`src/rtl/reset_sequencer.sv`:
```
// Ordered reset-release controller: holds all stage resets for HOLD_CYCLES, then
// releases stages one at a time, each gated by the previous stage's ack plus a settle delay.
module reset_sequencer #(
  parameter int unsigned NUM_STAGES  = 4,
  parameter int unsigned HOLD_CYCLES = 16,
  parameter int unsigned STAGE_DELAY = 8,
  parameter int unsigned ACK_TIMEOUT = 255,
  localparam int unsigned IW = (NUM_STAGES > 1) ? $clog2(NUM_STAGES) : 1
) (
  input  logic                  clk,
  input  logic                  reset,
  input  logic                  sw_reset_req,
  input  logic [NUM_STAGES-1:0] stage_ack,
  output logic [NUM_STAGES-1:0] stage_rst,
  output logic                  seq_busy,
  output logic                  seq_done,
  output logic                  timeout_err,
  output logic [IW-1:0]         fail_stage
);

  localparam int unsigned HD_MAX  = (HOLD_CYCLES > STAGE_DELAY) ? HOLD_CYCLES : STAGE_DELAY;
  localparam int unsigned CNT_MAX = (HD_MAX > ACK_TIMEOUT) ? HD_MAX : ACK_TIMEOUT;
  localparam int unsigned CW      = $clog2(CNT_MAX + 1);

  localparam logic [2:0] S_ASSERT = 3'd0;
  localparam logic [2:0] S_WAIT   = 3'd1;
  localparam logic [2:0] S_SETTLE = 3'd2;
  localparam logic [2:0] S_DONE   = 3'd3;
  localparam logic [2:0] S_ERROR  = 3'd4;

  logic [2:0]            state_q, state_d;
  logic [IW-1:0]         idx_q, idx_d;
  logic [CW-1:0]         cnt_q, cnt_d;
  logic [NUM_STAGES-1:0] rst_q, rst_d;
  logic                  busy_q, busy_d;
  logic                  done_q, done_d;
  logic                  err_q, err_d;
  logic [IW-1:0]         fail_q, fail_d;

  // State and output registers; synchronous reset restarts the whole sequence.
  always_ff @(posedge clk) begin
    if (reset) begin
      state_q <= S_ASSERT;
      idx_q   <= '0;
      cnt_q   <= '0;
      rst_q   <= '1;
      busy_q  <= 1'b1;
      done_q  <= 1'b0;
      err_q   <= 1'b0;
      fail_q  <= '0;
    end else begin
      state_q <= state_d;
      idx_q   <= idx_d;
      cnt_q   <= cnt_d;
      rst_q   <= rst_d;
      busy_q  <= busy_d;
      done_q  <= done_d;
      err_q   <= err_d;
      fail_q  <= fail_d;
    end
  end

  // Next-state and next-output logic; outputs are computed one edge ahead.
  always_comb begin
    state_d = state_q;
    idx_d   = idx_q;
    cnt_d   = cnt_q;
    rst_d   = rst_q;
    busy_d  = busy_q;
    done_d  = done_q;
    err_d   = err_q;
    fail_d  = fail_q;
    case (state_q)
      S_ASSERT: begin
        if (cnt_q == CW'(HOLD_CYCLES - 1)) begin
          rst_d[0] = 1'b0;
          cnt_d    = '0;
          state_d  = S_WAIT;
        end else begin
          cnt_d = cnt_q + CW'(1);
        end
      end
      S_WAIT: begin
        // An ack on the final timeout cycle still counts.
        if (stage_ack[idx_q]) begin
          cnt_d = '0;
          if (idx_q == IW'(NUM_STAGES - 1)) begin
            state_d = S_DONE;
            busy_d  = 1'b0;
            done_d  = 1'b1;
          end else begin
            state_d = S_SETTLE;
          end
        end else if (cnt_q == CW'(ACK_TIMEOUT - 1)) begin
          state_d      = S_ERROR;
          fail_d       = idx_q;
          rst_d[idx_q] = 1'b1;
          busy_d       = 1'b0;
          err_d        = 1'b1;
          cnt_d        = '0;
        end else begin
          cnt_d = cnt_q + CW'(1);
        end
      end
      S_SETTLE: begin
        if (cnt_q == CW'(STAGE_DELAY - 1)) begin
          idx_d        = idx_q + IW'(1);
          rst_d[idx_d] = 1'b0;
          cnt_d        = '0;
          state_d      = S_WAIT;
        end else begin
          cnt_d = cnt_q + CW'(1);
        end
      end
      S_DONE, S_ERROR: begin
        if (sw_reset_req) begin
          state_d = S_ASSERT;
          idx_d   = '0;
          cnt_d   = '0;
          rst_d   = '1;
          busy_d  = 1'b1;
          done_d  = 1'b0;
          err_d   = 1'b0;
          fail_d  = '0;
        end
      end
      default: begin
        state_d = S_ASSERT;
        idx_d   = '0;
        cnt_d   = '0;
        rst_d   = '1;
        busy_d  = 1'b1;
        done_d  = 1'b0;
        err_d   = 1'b0;
        fail_d  = '0;
      end
    endcase
  end

  assign stage_rst   = rst_q;
  assign seq_busy    = busy_q;
  assign seq_done    = done_q;
  assign timeout_err = err_q;
  assign fail_stage  = fail_q;

endmodule
```
`config.mk`:
```
export PLATFORM = ihp-sg13g2
export DESIGN_NAME = reset_sequencer
export DESIGN_NICKNAME = d
export VERILOG_FILES = /design/src/rtl/reset_sequencer.sv
export SDC_FILE = /design/constraint.sdc
export NUM_CORES = 1
export LEC_CHECK = 0
export BUFFER_PORTS_ARGS = -buffer_cell sg13g2_buf_4
export CAP_MARGIN = 20
export CORE_MARGIN = 17
export CORE_UTILIZATION = 30
export DETAILED_ROUTE_END_ITERATION = 12
export SYNTH_ARGS = -nofsm -noshare
export SYNTH_HDL_FRONTEND = slang
export SYNTH_SLANG_ARGS = --single-unit
```
`constraint.sdc`:
```
create_clock -name clk -period 1.3 [get_ports clk]
set_clock_uncertainty 0.2 [all_clocks]
set_input_delay 0.26 -clock clk [delete_from_list [all_inputs] [get_ports clk]]
set_output_delay 0.26 -clock clk [all_outputs]
set_load 0.02 [all_outputs]
```
==> run metrics, run 1 <==
largest family of logic cells by synthesized area=simple AND/OR/NAND/NOR gates; cell area after technology mapping=2580 um2; simple-gate portion of the synthesized area=32.42%; Power Dens Cells=roughly 370 nW/um2; Final setup violation count=13; total number of clock tree sinks=22; Pins Over Slew Limit=0; endpoint kind of the worst setup timing path=flop; time the worst path needs with I/O delays and setup=1342 ps; synthesized-area fraction occupied by xor and xnor cells=about 3.9%; Top FF cell, synth=sg13g2_dfrbpq_1; via count of the first global-routing pass=1457; number of remaining DRC errors=0; net switching power figure=0.1936 mW; number of maximum-capacitance violations=0; final design utilization=40.91%; mean cell area of the mapped netlist=between 15 and 20 um2; Final Routed Wirelength=4.910 mm; Sw Share=15.16%; maximum resistive drop on vdd=2.894 mV; total CTS buffers=5; CTS tree=built; Routed Antenna Nets=0; count of inserted antenna diode cells=0; Internal=1.083 mW; fraction of the cycle the final worst path needs=103.2%; gate family responsible for the most delay along the worst path=simple AND/OR/NAND/NOR gates; Port Buffers=15; overall die height=126.7 um; number of antenna violations at the first check in global routing=0; worst slack, placed=-127.3 ps; DRC marker count from the first detailed-route iteration=114; routability cong.=0.4519; total die area=16060 um2; top-count cell post-synth=sg13g2_dfrbpq_1; post-synthesis to final-layout area growth=32.56%; largest area contributor in the netlist=sg13g2_dfrbpq_1; buffers and inverters on the worst path=1; share of the synthesized area in the top cell type=41.77%; outcome=complete, but fails checks; combinational group share of total power=4.7%; share of the yosys chip area belonging to registers=41.77%; count of filler cells inserted in the layout=547; standard cell core area=8361 um2; maximum operating frequency=0.7451 GHz; final worst-path setup slack=-42.03 ps; row cnt=24; total number of H-tree levels=2; layout cell share with drive strength beyond 1=20.31%; critical path arrival=about 1200 ps; startpoint kind of the worst setup timing path=flop; CTS Hold Buffers Added=0; static leakage=320.0 nW; GRT Total Usage=4.547%; die width=about 130 um; pin slew with the least headroom to its limit=187.1 ps; crit path kind=flop to flop; peak per-stage delay on the critical path=270 ps; Ports=16; proportion of power drawn by flip-flops and latches=70.9%; number of distinct standard cells referenced by the synthesized netlist=34; Post-synth top cells=sg13g2_dfrbpq_1, sg13g2_nor2_1, sg13g2_nand3_1; largest cells by area after synthesis=sg13g2_dfrbpq_1, sg13g2_mux2_1, sg13g2_nand3_1; cells traversed along the worst timing path=buf_8 -> nand3_1 -> or4_1 -> nand2_2 -> nand2_2 -> mux2_1; critical path data required time=1180 ps; violations in the final reports=negative setup slack; most numerous cell on the critical path=sg13g2_nand2_2; pin count of the biggest net entering global routing=9; aggregate negative setup slack=-265.9 ps; wire length of the first global-routing pass=slightly above 8 mm; area fraction in compound gates after synthesis=between 10% and 20%; cell with the largest stage delay on the worst path=sg13g2_or4_1; portion of netlist area occupied by mux cells=6.400%; clock insertion delay at the later pin of the skew report=between 150 and 200 ps; Net count, final=262; Final Hold Fails=0; Multi-input gate area=around 1400 um2; area used by sequential logic in the layout=1090 um2; Clk network pwr share=roughly a quarter; worst hold margin=120.6 ps; synthesis warning total=1; path category of the worst min-delay check=flop to flop; RSZ-0062 raised after global routing=true; routed via count divided by cell count=5.570; detail-routed net length per standard cell=19.18 um; First-pass DRT Iterations=4; maximum root-to-sink buffer count=2; instance count of the mapped netlist=167; post-DP HPWL=3.892 mm; cell chosen for the clock root=sg13g2_buf_4; effective utilization at floorplan=30.86%; worst slew margin relative to its limit=~93%; GRT overflow=0; clock slew seen by the registers of the worst setup and hold paths=about 50 ps; max-fanout violation count=0; vias=1426; Max FO, Critical Path=5; Synth Register Bits=22; tap cell instance count=0
-- worst reg2reg max path: stages (launching register included) --
cell,delay (ps)
sg13g2_dfrbpq_2,200
sg13g2_buf_8,80
sg13g2_nand3_1,120
sg13g2_or4_1,270
sg13g2_nand2_2,90
sg13g2_nand2_2,100
sg13g2_mux2_1,160
-- sequential cells by signal, indices dropped and copies added, names as in the netlist --
register,cells
cnt_q,8
fail_stage,2
idx_q,2
seq_busy,1
seq_done,1
stage_rst,4
state_q,3
timeout_err,1
-- cell usage in the layout, fill, tap and decap left out, drive strengths merged, types with 3 or more instances in the layout --
| cell type | netlist | final |
|---|---|---|
| xor2 | 4 | 4 |
| nand3 | 14 | 14 |
| nor3 | 6 | 6 |
| a21o | 4 | 4 |
| nor2 | 15 | 15 |
| o21ai | 11 | 11 |
| dfrbpq | 22 | 22 |
| mux2 | 7 | 7 |
| nand4 | 5 | 5 |
| inv | 7 | 9 |
| nand2b | 7 | 7 |
| nand2 | 12 | 12 |
| or2 | 6 | 6 |
| xnor2 | 3 | 3 |
| nor2b | 11 | 11 |
| buf | 4 | 70 |
| a21oi | 9 | 9 |
| and2 | 4 | 4 |
| tiehi | 1 | 22 |
| a22oi | 3 | 3 |
-- metal layers --
layer,vias to the layer above,GRT usage (%),wire length [um]
Metal2,623,11.19,2523
Metal4,0,0.1193,221
Metal3,41,7.345,2165
Metal5,-,0,0
Metal1,762,-,-
-- power by group through the flow --
| stage | Clock (mW) | Sequential [mW] | Combinational (mW) |
|---|---|---|---|
| floorplan | 0 | 0.915 | 0.0271 |
| global placement | 0 | 0.915 | 0.0557 |
| detailed placement | 0 | 0.915 | 0.0565 |
| CTS | 0.323 | 0.904 | 0.0582 |
| global route | 0.357 | 0.904 | 0.0680 |
| finish | 0.312 | 0.905 | 0.0604 |
-- logic make-up (layout without fill, tap and decap cells) --
kind of cell,count (synthesis),in the layout
AOI/OAI and AO/OA,29,29
buffers and inverters,11,79
and+or+nand+nor,89,89
other,1,22
DFF,22,22
muxes,8,8
xor gates and xnor gates,7,7
-- through the flow --
stage / power, mW / area [um2] / cells
final: 1.277 / 3420 / 256
after global routing: 1.329 / 3420 / 256
after CTS: 1.285 / 3380 / 254
after detailed placement: 0.9715 / 3215 / 242
after global placement: 0.9706 / 3215 / 242
after floorplan: 0.9426 / 2734 / 188
-- final timing paths --
check           start            to  slack (ps)  cells past startpoint
min reg2reg  seq_done      seq_done         120                      2
max          cnt_q[3]  stage_rst[2]         -40                      6
min          seq_done      seq_done         120                      2
max reg2reg  cnt_q[3]  stage_rst[2]         -40                      6
-- layout make-up --
type	count	area share, %
tie	22	4.668
clock buffer	6	2.334
multi-input combinational	133	41.43
timing repair buffer	64	18.25
clock inverter	2	0.3183
inverter	7	1.114
sequential	22	31.88
-- what timing repair did --
action | 4_1_cts | 5_1_grt
gates cloned | 0 | 0
resized for setup | 9 | 10
setup buffers | 4 | 2
pin swaps | 13 | 2
endpoints found under the setup margin | 17 | 21
(Power assumes the default switching activity.)
==> run 2: changes to the inputs <==
Settings changed: REMOVE_ABC_BUFFERS from default to 1.
==> run 2 against run 1 <==
  * The run still ends with negative setup slack unresolved
  * Critical path type unchanged
  * Cell area is 2.8% higher
  * Count of clock-buffer cells in the layout is 1 lower
  * Worst hold slack worse by 84 ps
  * Cell count increased by 0.39%
  * Core utilization grew 1.2 points
  * Combinational power increased by 9.3%
==> run metrics, run 2 (synthesized netlist as in run 1, its figures left out) <==
max-fanout violation count=0 (unchanged); GRT overflow=0 (unchanged); buffers and inverters on the worst path=1 (unchanged); effective utilization at floorplan=30.86% (unchanged); Final setup violation count=13 (unchanged); peak per-stage delay on the critical path=250 ps (was 270 ps); tap cell instance count=0 (unchanged); Power Dens Cells=361.7 nW/um2 (was 373.5 nW/um2); count of inserted antenna diode cells=0 (unchanged); routed via count divided by cell count=5.545 (was 5.570); worst flop-to-flop path startpoint=idx_q[0] (was cnt_q[3]); row cnt=24 (unchanged); pin slew with the least headroom to its limit=332.7 ps (was 187.1 ps); Routed Antenna Nets=0 (unchanged); DRC marker count from the first detailed-route iteration=91 (was 114); overall power=1.272 mW (was 1.277 mW); most flop-heavy register=cnt_q (unchanged); total number of H-tree levels=2 (unchanged); pin count of the biggest net entering global routing=9 (unchanged); capture instance of the worst register-to-register path=cnt_q[3] (was stage_rst[2]); CTS tree=built (unchanged); number of maximum-capacitance violations=0 (unchanged); routed length on Metal2=2.924 mm (was 2.523 mm); post-DP HPWL=3.905 mm (was 3.892 mm); post-route cell area=3516 um2 (was 3420 um2); detail-routed net length per standard cell=20.03 um (was 19.18 um); Final Routed Wirelength=5.148 mm (was 4.910 mm); final worst-path setup slack=-53.11 ps (was -42.03 ps); static leakage=317.1 nW (was 320.0 nW); Clk network pwr share=23.7% (was 24.4%); maximum resistive drop on vdd=4.082 mV (was 2.894 mV); clock slew seen by the registers of the worst setup and hold paths=40 ps (was 50 ps); number of cells on the worst reg-to-reg path=5 (was 6); Largest register FFs=8 (unchanged); net switching power figure=0.1937 mW (was 0.1936 mW); outcome=complete, but fails checks (unchanged); total die area=16060 um2 (unchanged); overall die height=126.7 um (unchanged); time the worst path needs with I/O delays and setup=1353 ps (was 1342 ps); maximum operating frequency=0.7390 GHz (was 0.7451 GHz); number of remaining DRC errors=0 (unchanged); CTS Hold Buffers Added=0 (unchanged); startpoint kind of the worst setup timing path=flop (unchanged); highest-count cells in the layout ignoring fill and taps=sg13g2_buf_1, sg13g2_tiehi, sg13g2_buf_4 (unchanged); clock insertion delay at the later pin of the skew report=190 ps (about the same); Cell Area, Placed=3219 um2 (was 3215 um2); proportion of power drawn by flip-flops and latches=71.1% (was 70.9%); wire length of the first global-routing pass=8.136 mm (was 8.164 mm); cell chosen for the clock root=sg13g2_buf_4 (unchanged); Metal3 routed WL=2.116 mm (was 2.165 mm); Worst Min Path Start=reset (was seq_done); critical path arrival=1170 ps (was 1220 ps); count of cells along the worst hold path=2 (unchanged); Max FO, Critical Path=4 (was 5); cell with the largest stage delay on the worst path=sg13g2_mux4_1 (was sg13g2_or4_1); vias=1425 (was 1426); via count of the first global-routing pass=1417 (was 1457); standard cell core area=8361 um2 (unchanged); Sw Share=15.23% (was 15.16%); aggregate negative setup slack=-268.5 ps (was -265.9 ps); Worst R2R Setup Slack=-50 ps (was -40 ps); Port Buffers=15 (unchanged); Net count, final=264 (was 262); total number of clock tree sinks=22 (unchanged); most common cell after layout, fill and taps aside=sg13g2_buf_1 (unchanged); die width=126.7 um (unchanged); maximum root-to-sink buffer count=2 (unchanged); critical path data required time=1120 ps (was 1180 ps); routability cong.=0.4715 (was 0.4519); crit path kind=flop to flop (unchanged); total CTS buffers=5 (unchanged); endpoint kind of the worst setup timing path=flop (unchanged); violations in the final reports=negative setup slack (unchanged); top layer reached by signal wires=Metal5 (was Metal4); Pins Over Slew Limit=0 (unchanged); fraction of the cycle the final worst path needs=104.1% (was 103.2%); First-pass DRT Iterations=4 (unchanged); Metal4 routed wirelength=99 um (was 221 um); Internal=1.078 mW (was 1.083 mW); gate family responsible for the most delay along the worst path=simple AND/OR/NAND/NOR gates (unchanged); number of antenna violations at the first check in global routing=0 (unchanged); Ports=16 (unchanged); count of filler cells inserted in the layout=537 (was 547); combinational group share of total power=5.2% (was 4.7%); post-synthesis to final-layout area growth=36.29% (was 32.56%); RSZ-0062 raised after global routing=true (unchanged); GRT Total Usage=4.560% (was 4.547%); path category of the worst min-delay check=input pin to flop (was flop to flop); Endpoint, Worst Hold=idx_q[1] (was seq_done); Final Hold Fails=0 (unchanged); worst slew margin relative to its limit=86.73% (was 92.54%); layout cell share with drive strength beyond 1=22.96% (was 20.31%); cells traversed along the worst timing path=mux4_1 -> buf_1 -> or3_2 -> and2_1 -> nor4_1 (was buf_8 -> nand3_1 -> or4_1 -> nand2_2 -> nand2_2 -> mux2_1)
## run 2: cell count changes in the layout (fill, tap and decap cells not counted)
| cell | change |
|---|---|
| sg13g2_a21oi_1 | -1 |
| sg13g2_a21oi_2 | +1 |
| sg13g2_buf_1 | +2 |
| sg13g2_buf_2 | -5 |
| sg13g2_buf_8 | +4 |
| sg13g2_dfrbpq_1 | -1 |
| sg13g2_dfrbpq_2 | +1 |
| sg13g2_nand2_1 | -1 |
| sg13g2_nand2_2 | +1 |
| sg13g2_nor2b_1 | -4 |
| sg13g2_nor2b_2 | +4 |
| sg13g2_nor3_1 | -1 |
| sg13g2_nor3_2 | +1 |
## run 2: how the worst max path moves through the flow
| stage | startpoint | endpoint | slack [ps] | cells after the start |
|---|---|---|---|---|
| floorplan | idx_q[0] | stage_rst[0] | -30 | 5 |
| global placement | stage_ack[3] | timeout_err | -110 | 6 |
| detailed placement | stage_ack[3] | stage_rst[0] | -110 | 6 |
| CTS | idx_q[0] | stage_rst[0] | -20 | 5 |
| global route | state_q[1] | state_q[0] | -120 | 8 |
| finish | idx_q[0] | cnt_q[3] | -50 | 5 |
## run 2: stage by stage
stage	instances	hold WS (ps)	util, %	setup slack, ps
2_1_floorplan	184	112.7	-	-26.00
3_3_place_gp	241	106.8	38.50	-112.3
3_5_place_dp	241	108.8	38.50	-113.4
4_1_cts	251	25.44	40.30	-18.99
5_1_grt	257	22.39	42.06	-122.6
6_report	257	36.27	42.06	-53.11
## run 2: power groups by stage
stage,clock network (mW),logic (mW),registers [mW]
global route,0.347,0.0736,0.903
CTS,0.314,0.0610,0.902
global placement,0,0.0565,0.913
finish,0.302,0.0660,0.904
detailed placement,0,0.0574,0.913
floorplan,0,0.0250,0.915
## run 2: layer usage
layer / up-vias / track usage (%)
Metal4: 4 / 0
Metal5: - / 0
Metal1: 763 / -
Metal3: 22 / 6.918
Metal2: 636 / 11.93
## run 2: what timing repair did
action | CTS | global route
setup buffers | 3 | 6
pin swaps | 18 | 15
endpoints found under the setup margin | 20 | 22
resized for setup | 14 | 18
## run 2: area by class of cell
class | instances | area [um2] | share of cell area (%)
flip-flops and latches | 22 | 1092 | 31.06
tie cells | 22 | 159.7 | 4.541
multi-input cells | 133 | 1448 | 41.18
inverters | 7 | 38.10 | 1.084
repair buffers | 66 | 694.9 | 19.76
clock inverters | 2 | 10.89 | 0.3096
clock buffers | 5 | 72.58 | 2.064
==> run 3: changes to the inputs <==
Settings changed: RECOVER_POWER from default to 50.
==> run 3 against run 2 <==
  * The run still ends with negative setup slack unresolved
  * Core utilization down 0.35 points
  * Sequential power about the same
  * Cell area down 0.83%
  * Worst setup slack barely moved
  * Power barely moved
  * Count of clock-buffer cells in the layout unchanged
  * Non-clock buffer count did not move
  * Die area stayed put
  * Largest power group unchanged
==> run metrics, run 3 (synthesized netlist as in run 1, its figures left out) <==
wire length of the first global-routing pass=8.136 mm (unchanged); vias=1428 (was 1425); number of remaining DRC errors=0 (unchanged); crit path launch=idx_q[0] (unchanged); Power Dens Cells=365.1 nW/um2 (was 361.7 nW/um2); CTS Hold Buffers Added=0 (unchanged); fraction of the cycle the final worst path needs=104.1% (about the same); Final setup violation count=13 (unchanged); clock insertion delay at the later pin of the skew report=190 ps (about the same); First-pass DRT Iterations=4 (unchanged); routed via count divided by cell count=5.556 (was 5.545); maximum resistive drop on vdd=4.082 mV (about the same); Metal4 routed wirelength=112 um (was 99 um); tap cell instance count=0 (unchanged); worst hold margin=35.10 ps (was 36.27 ps); most flop-heavy register=cnt_q (unchanged); Cell Area, Placed=3219 um2 (unchanged); Metal3 routed WL=2.108 mm (was 2.116 mm); pin count of the biggest net entering global routing=9 (unchanged); cell chosen for the clock root=sg13g2_buf_4 (unchanged); routed length on Metal2=2.927 mm (was 2.924 mm); static leakage=317.7 nW (was 317.1 nW); Final Routed Wirelength=5.154 mm (was 5.148 mm); via count of the first global-routing pass=1417 (unchanged); outcome=complete, but fails checks (unchanged); routability cong.=0.4715 (unchanged); Final Hold Fails=0 (unchanged); GRT overflow=0 (unchanged); clock slew seen by the registers of the worst setup and hold paths=40 ps (about the same); final worst-path setup slack=-52.78 ps (was -53.11 ps); post-synthesis to final-layout area growth=35.16% (was 36.29%); total die area=16060 um2 (unchanged); post-DP HPWL=3.905 mm (unchanged); layout cell share with drive strength beyond 1=21.40% (was 22.96%); row cnt=24 (unchanged); Port Buffers=15 (unchanged); total CTS buffers=5 (unchanged); startpoint kind of the worst setup timing path=flop (unchanged); maximum operating frequency=0.7392 GHz (was 0.7390 GHz); total number of H-tree levels=2 (unchanged); post-route cell area=3487 um2 (was 3516 um2); max-fanout violation count=0 (unchanged); violations in the final reports=negative setup slack (unchanged); number of maximum-capacitance violations=0 (unchanged); worst slew margin relative to its limit=86.62% (was 86.73%); endpoint kind of the worst setup timing path=flop (unchanged); Largest register FFs=8 (unchanged); total number of clock tree sinks=22 (unchanged); Pins Over Slew Limit=0 (unchanged); most common cell after layout, fill and taps aside=sg13g2_buf_1 (unchanged); CTS tree=built (unchanged); overall die height=126.7 um (unchanged); GRT Total Usage=4.560% (unchanged); detail-routed net length per standard cell=20.05 um (was 20.03 um); worst flop-to-flop path startpoint=idx_q[0] (unchanged); critical path arrival=1170 ps (about the same); effective utilization at floorplan=30.86% (unchanged); DRC marker count from the first detailed-route iteration=86 (was 91); highest-count cells in the layout ignoring fill and taps=sg13g2_buf_1, sg13g2_tiehi, sg13g2_buf_4 (unchanged); Routed Antenna Nets=0 (unchanged); critical path data required time=1120 ps (about the same); count of inserted antenna diode cells=0 (unchanged); Worst Min Path Start=reset (unchanged); RSZ-0062 raised after global routing=true (unchanged); pin slew with the least headroom to its limit=335.5 ps (was 332.7 ps); Ports=16 (unchanged); Net count, final=264 (unchanged); standard cell core area=8361 um2 (unchanged); maximum root-to-sink buffer count=2 (unchanged); Max FO, Critical Path=4 (unchanged); crit path kind=flop to flop (unchanged); die width=126.7 um (unchanged); time the worst path needs with I/O delays and setup=1353 ps (about the same); number of antenna violations at the first check in global routing=0 (unchanged); path category of the worst min-delay check=input pin to flop (unchanged)
run 3: cell types whose count changed in the layout (fill, tap and decap cells not counted):
cell	previous run	this run
sg13g2_buf_1	40	44
sg13g2_buf_4	20	16
run 3: worst paths after layout:
kind               to  slack (ps)  depth (start not counted)
min          idx_q[1]          40                          2
min reg2reg  seq_done         120                          2
max reg2reg  cnt_q[3]         -50                          5
max          cnt_q[3]         -50                          5
run 3: report_power, final:
group / switching (mW) / internal, mW
clock: 0.156 / 0.147
sequential: 0.00347 / 0.901
combinational: 0.0352 / 0.0307
total: 0.195 / 1.08
run 3: routing by layer:
| metal | global-route usage, % | share of wire (%) | vias up |
|---|---|---|---|
| Metal1 | - | - | 762 |
| Metal5 | 0 | 0.12 | - |
| Metal3 | 6.918 | 41 | 26 |
| Metal4 | 0 | 2.2 | 2 |
| Metal2 | 11.93 | 57 | 638 |
run 3: repair_timing:
action / CTS / global route
pin swaps: 18 / 15
setup buffers: 3 / 6
hold endpoints to repair: 0 / 0
gates resized for setup: 14 / 18
endpoints found under the setup margin: 20 / 22
run 3: final cells by class:
cell class,instances,area (um2)
Tie cell,22,159.7
Sequential cell,22,1092
Inverter,7,38.10
Fill cell,541,4873
Timing Repair Buffer,66,665.9
Clock inverter,2,10.89
Multi-Input combinational cell,133,1448
Clock buffer,5,72.58
run 3: through the flow:
step	utilization, %	total power [mW]	TNS [ps]	setup WS [ps]	instances
floorplan	-	0.9403	-26.00	-26.00	184
global placement	38.50	0.9697	-1533	-112.3	241
detailed placement	38.50	0.9709	-1505	-113.4	241
CTS	40.30	1.278	-110.0	-18.99	251
global route	41.71	1.324	-1794	-122.6	257
finish	41.71	1.273	-277.6	-52.78	257
run 3: critical path: stages, from the launching register on:
cell	delay [ps]
sg13g2_dfrbpq_2	200
sg13g2_mux4_1	250
sg13g2_buf_1	90
sg13g2_or3_2	190
sg13g2_and2_1	80
sg13g2_nor4_1	170
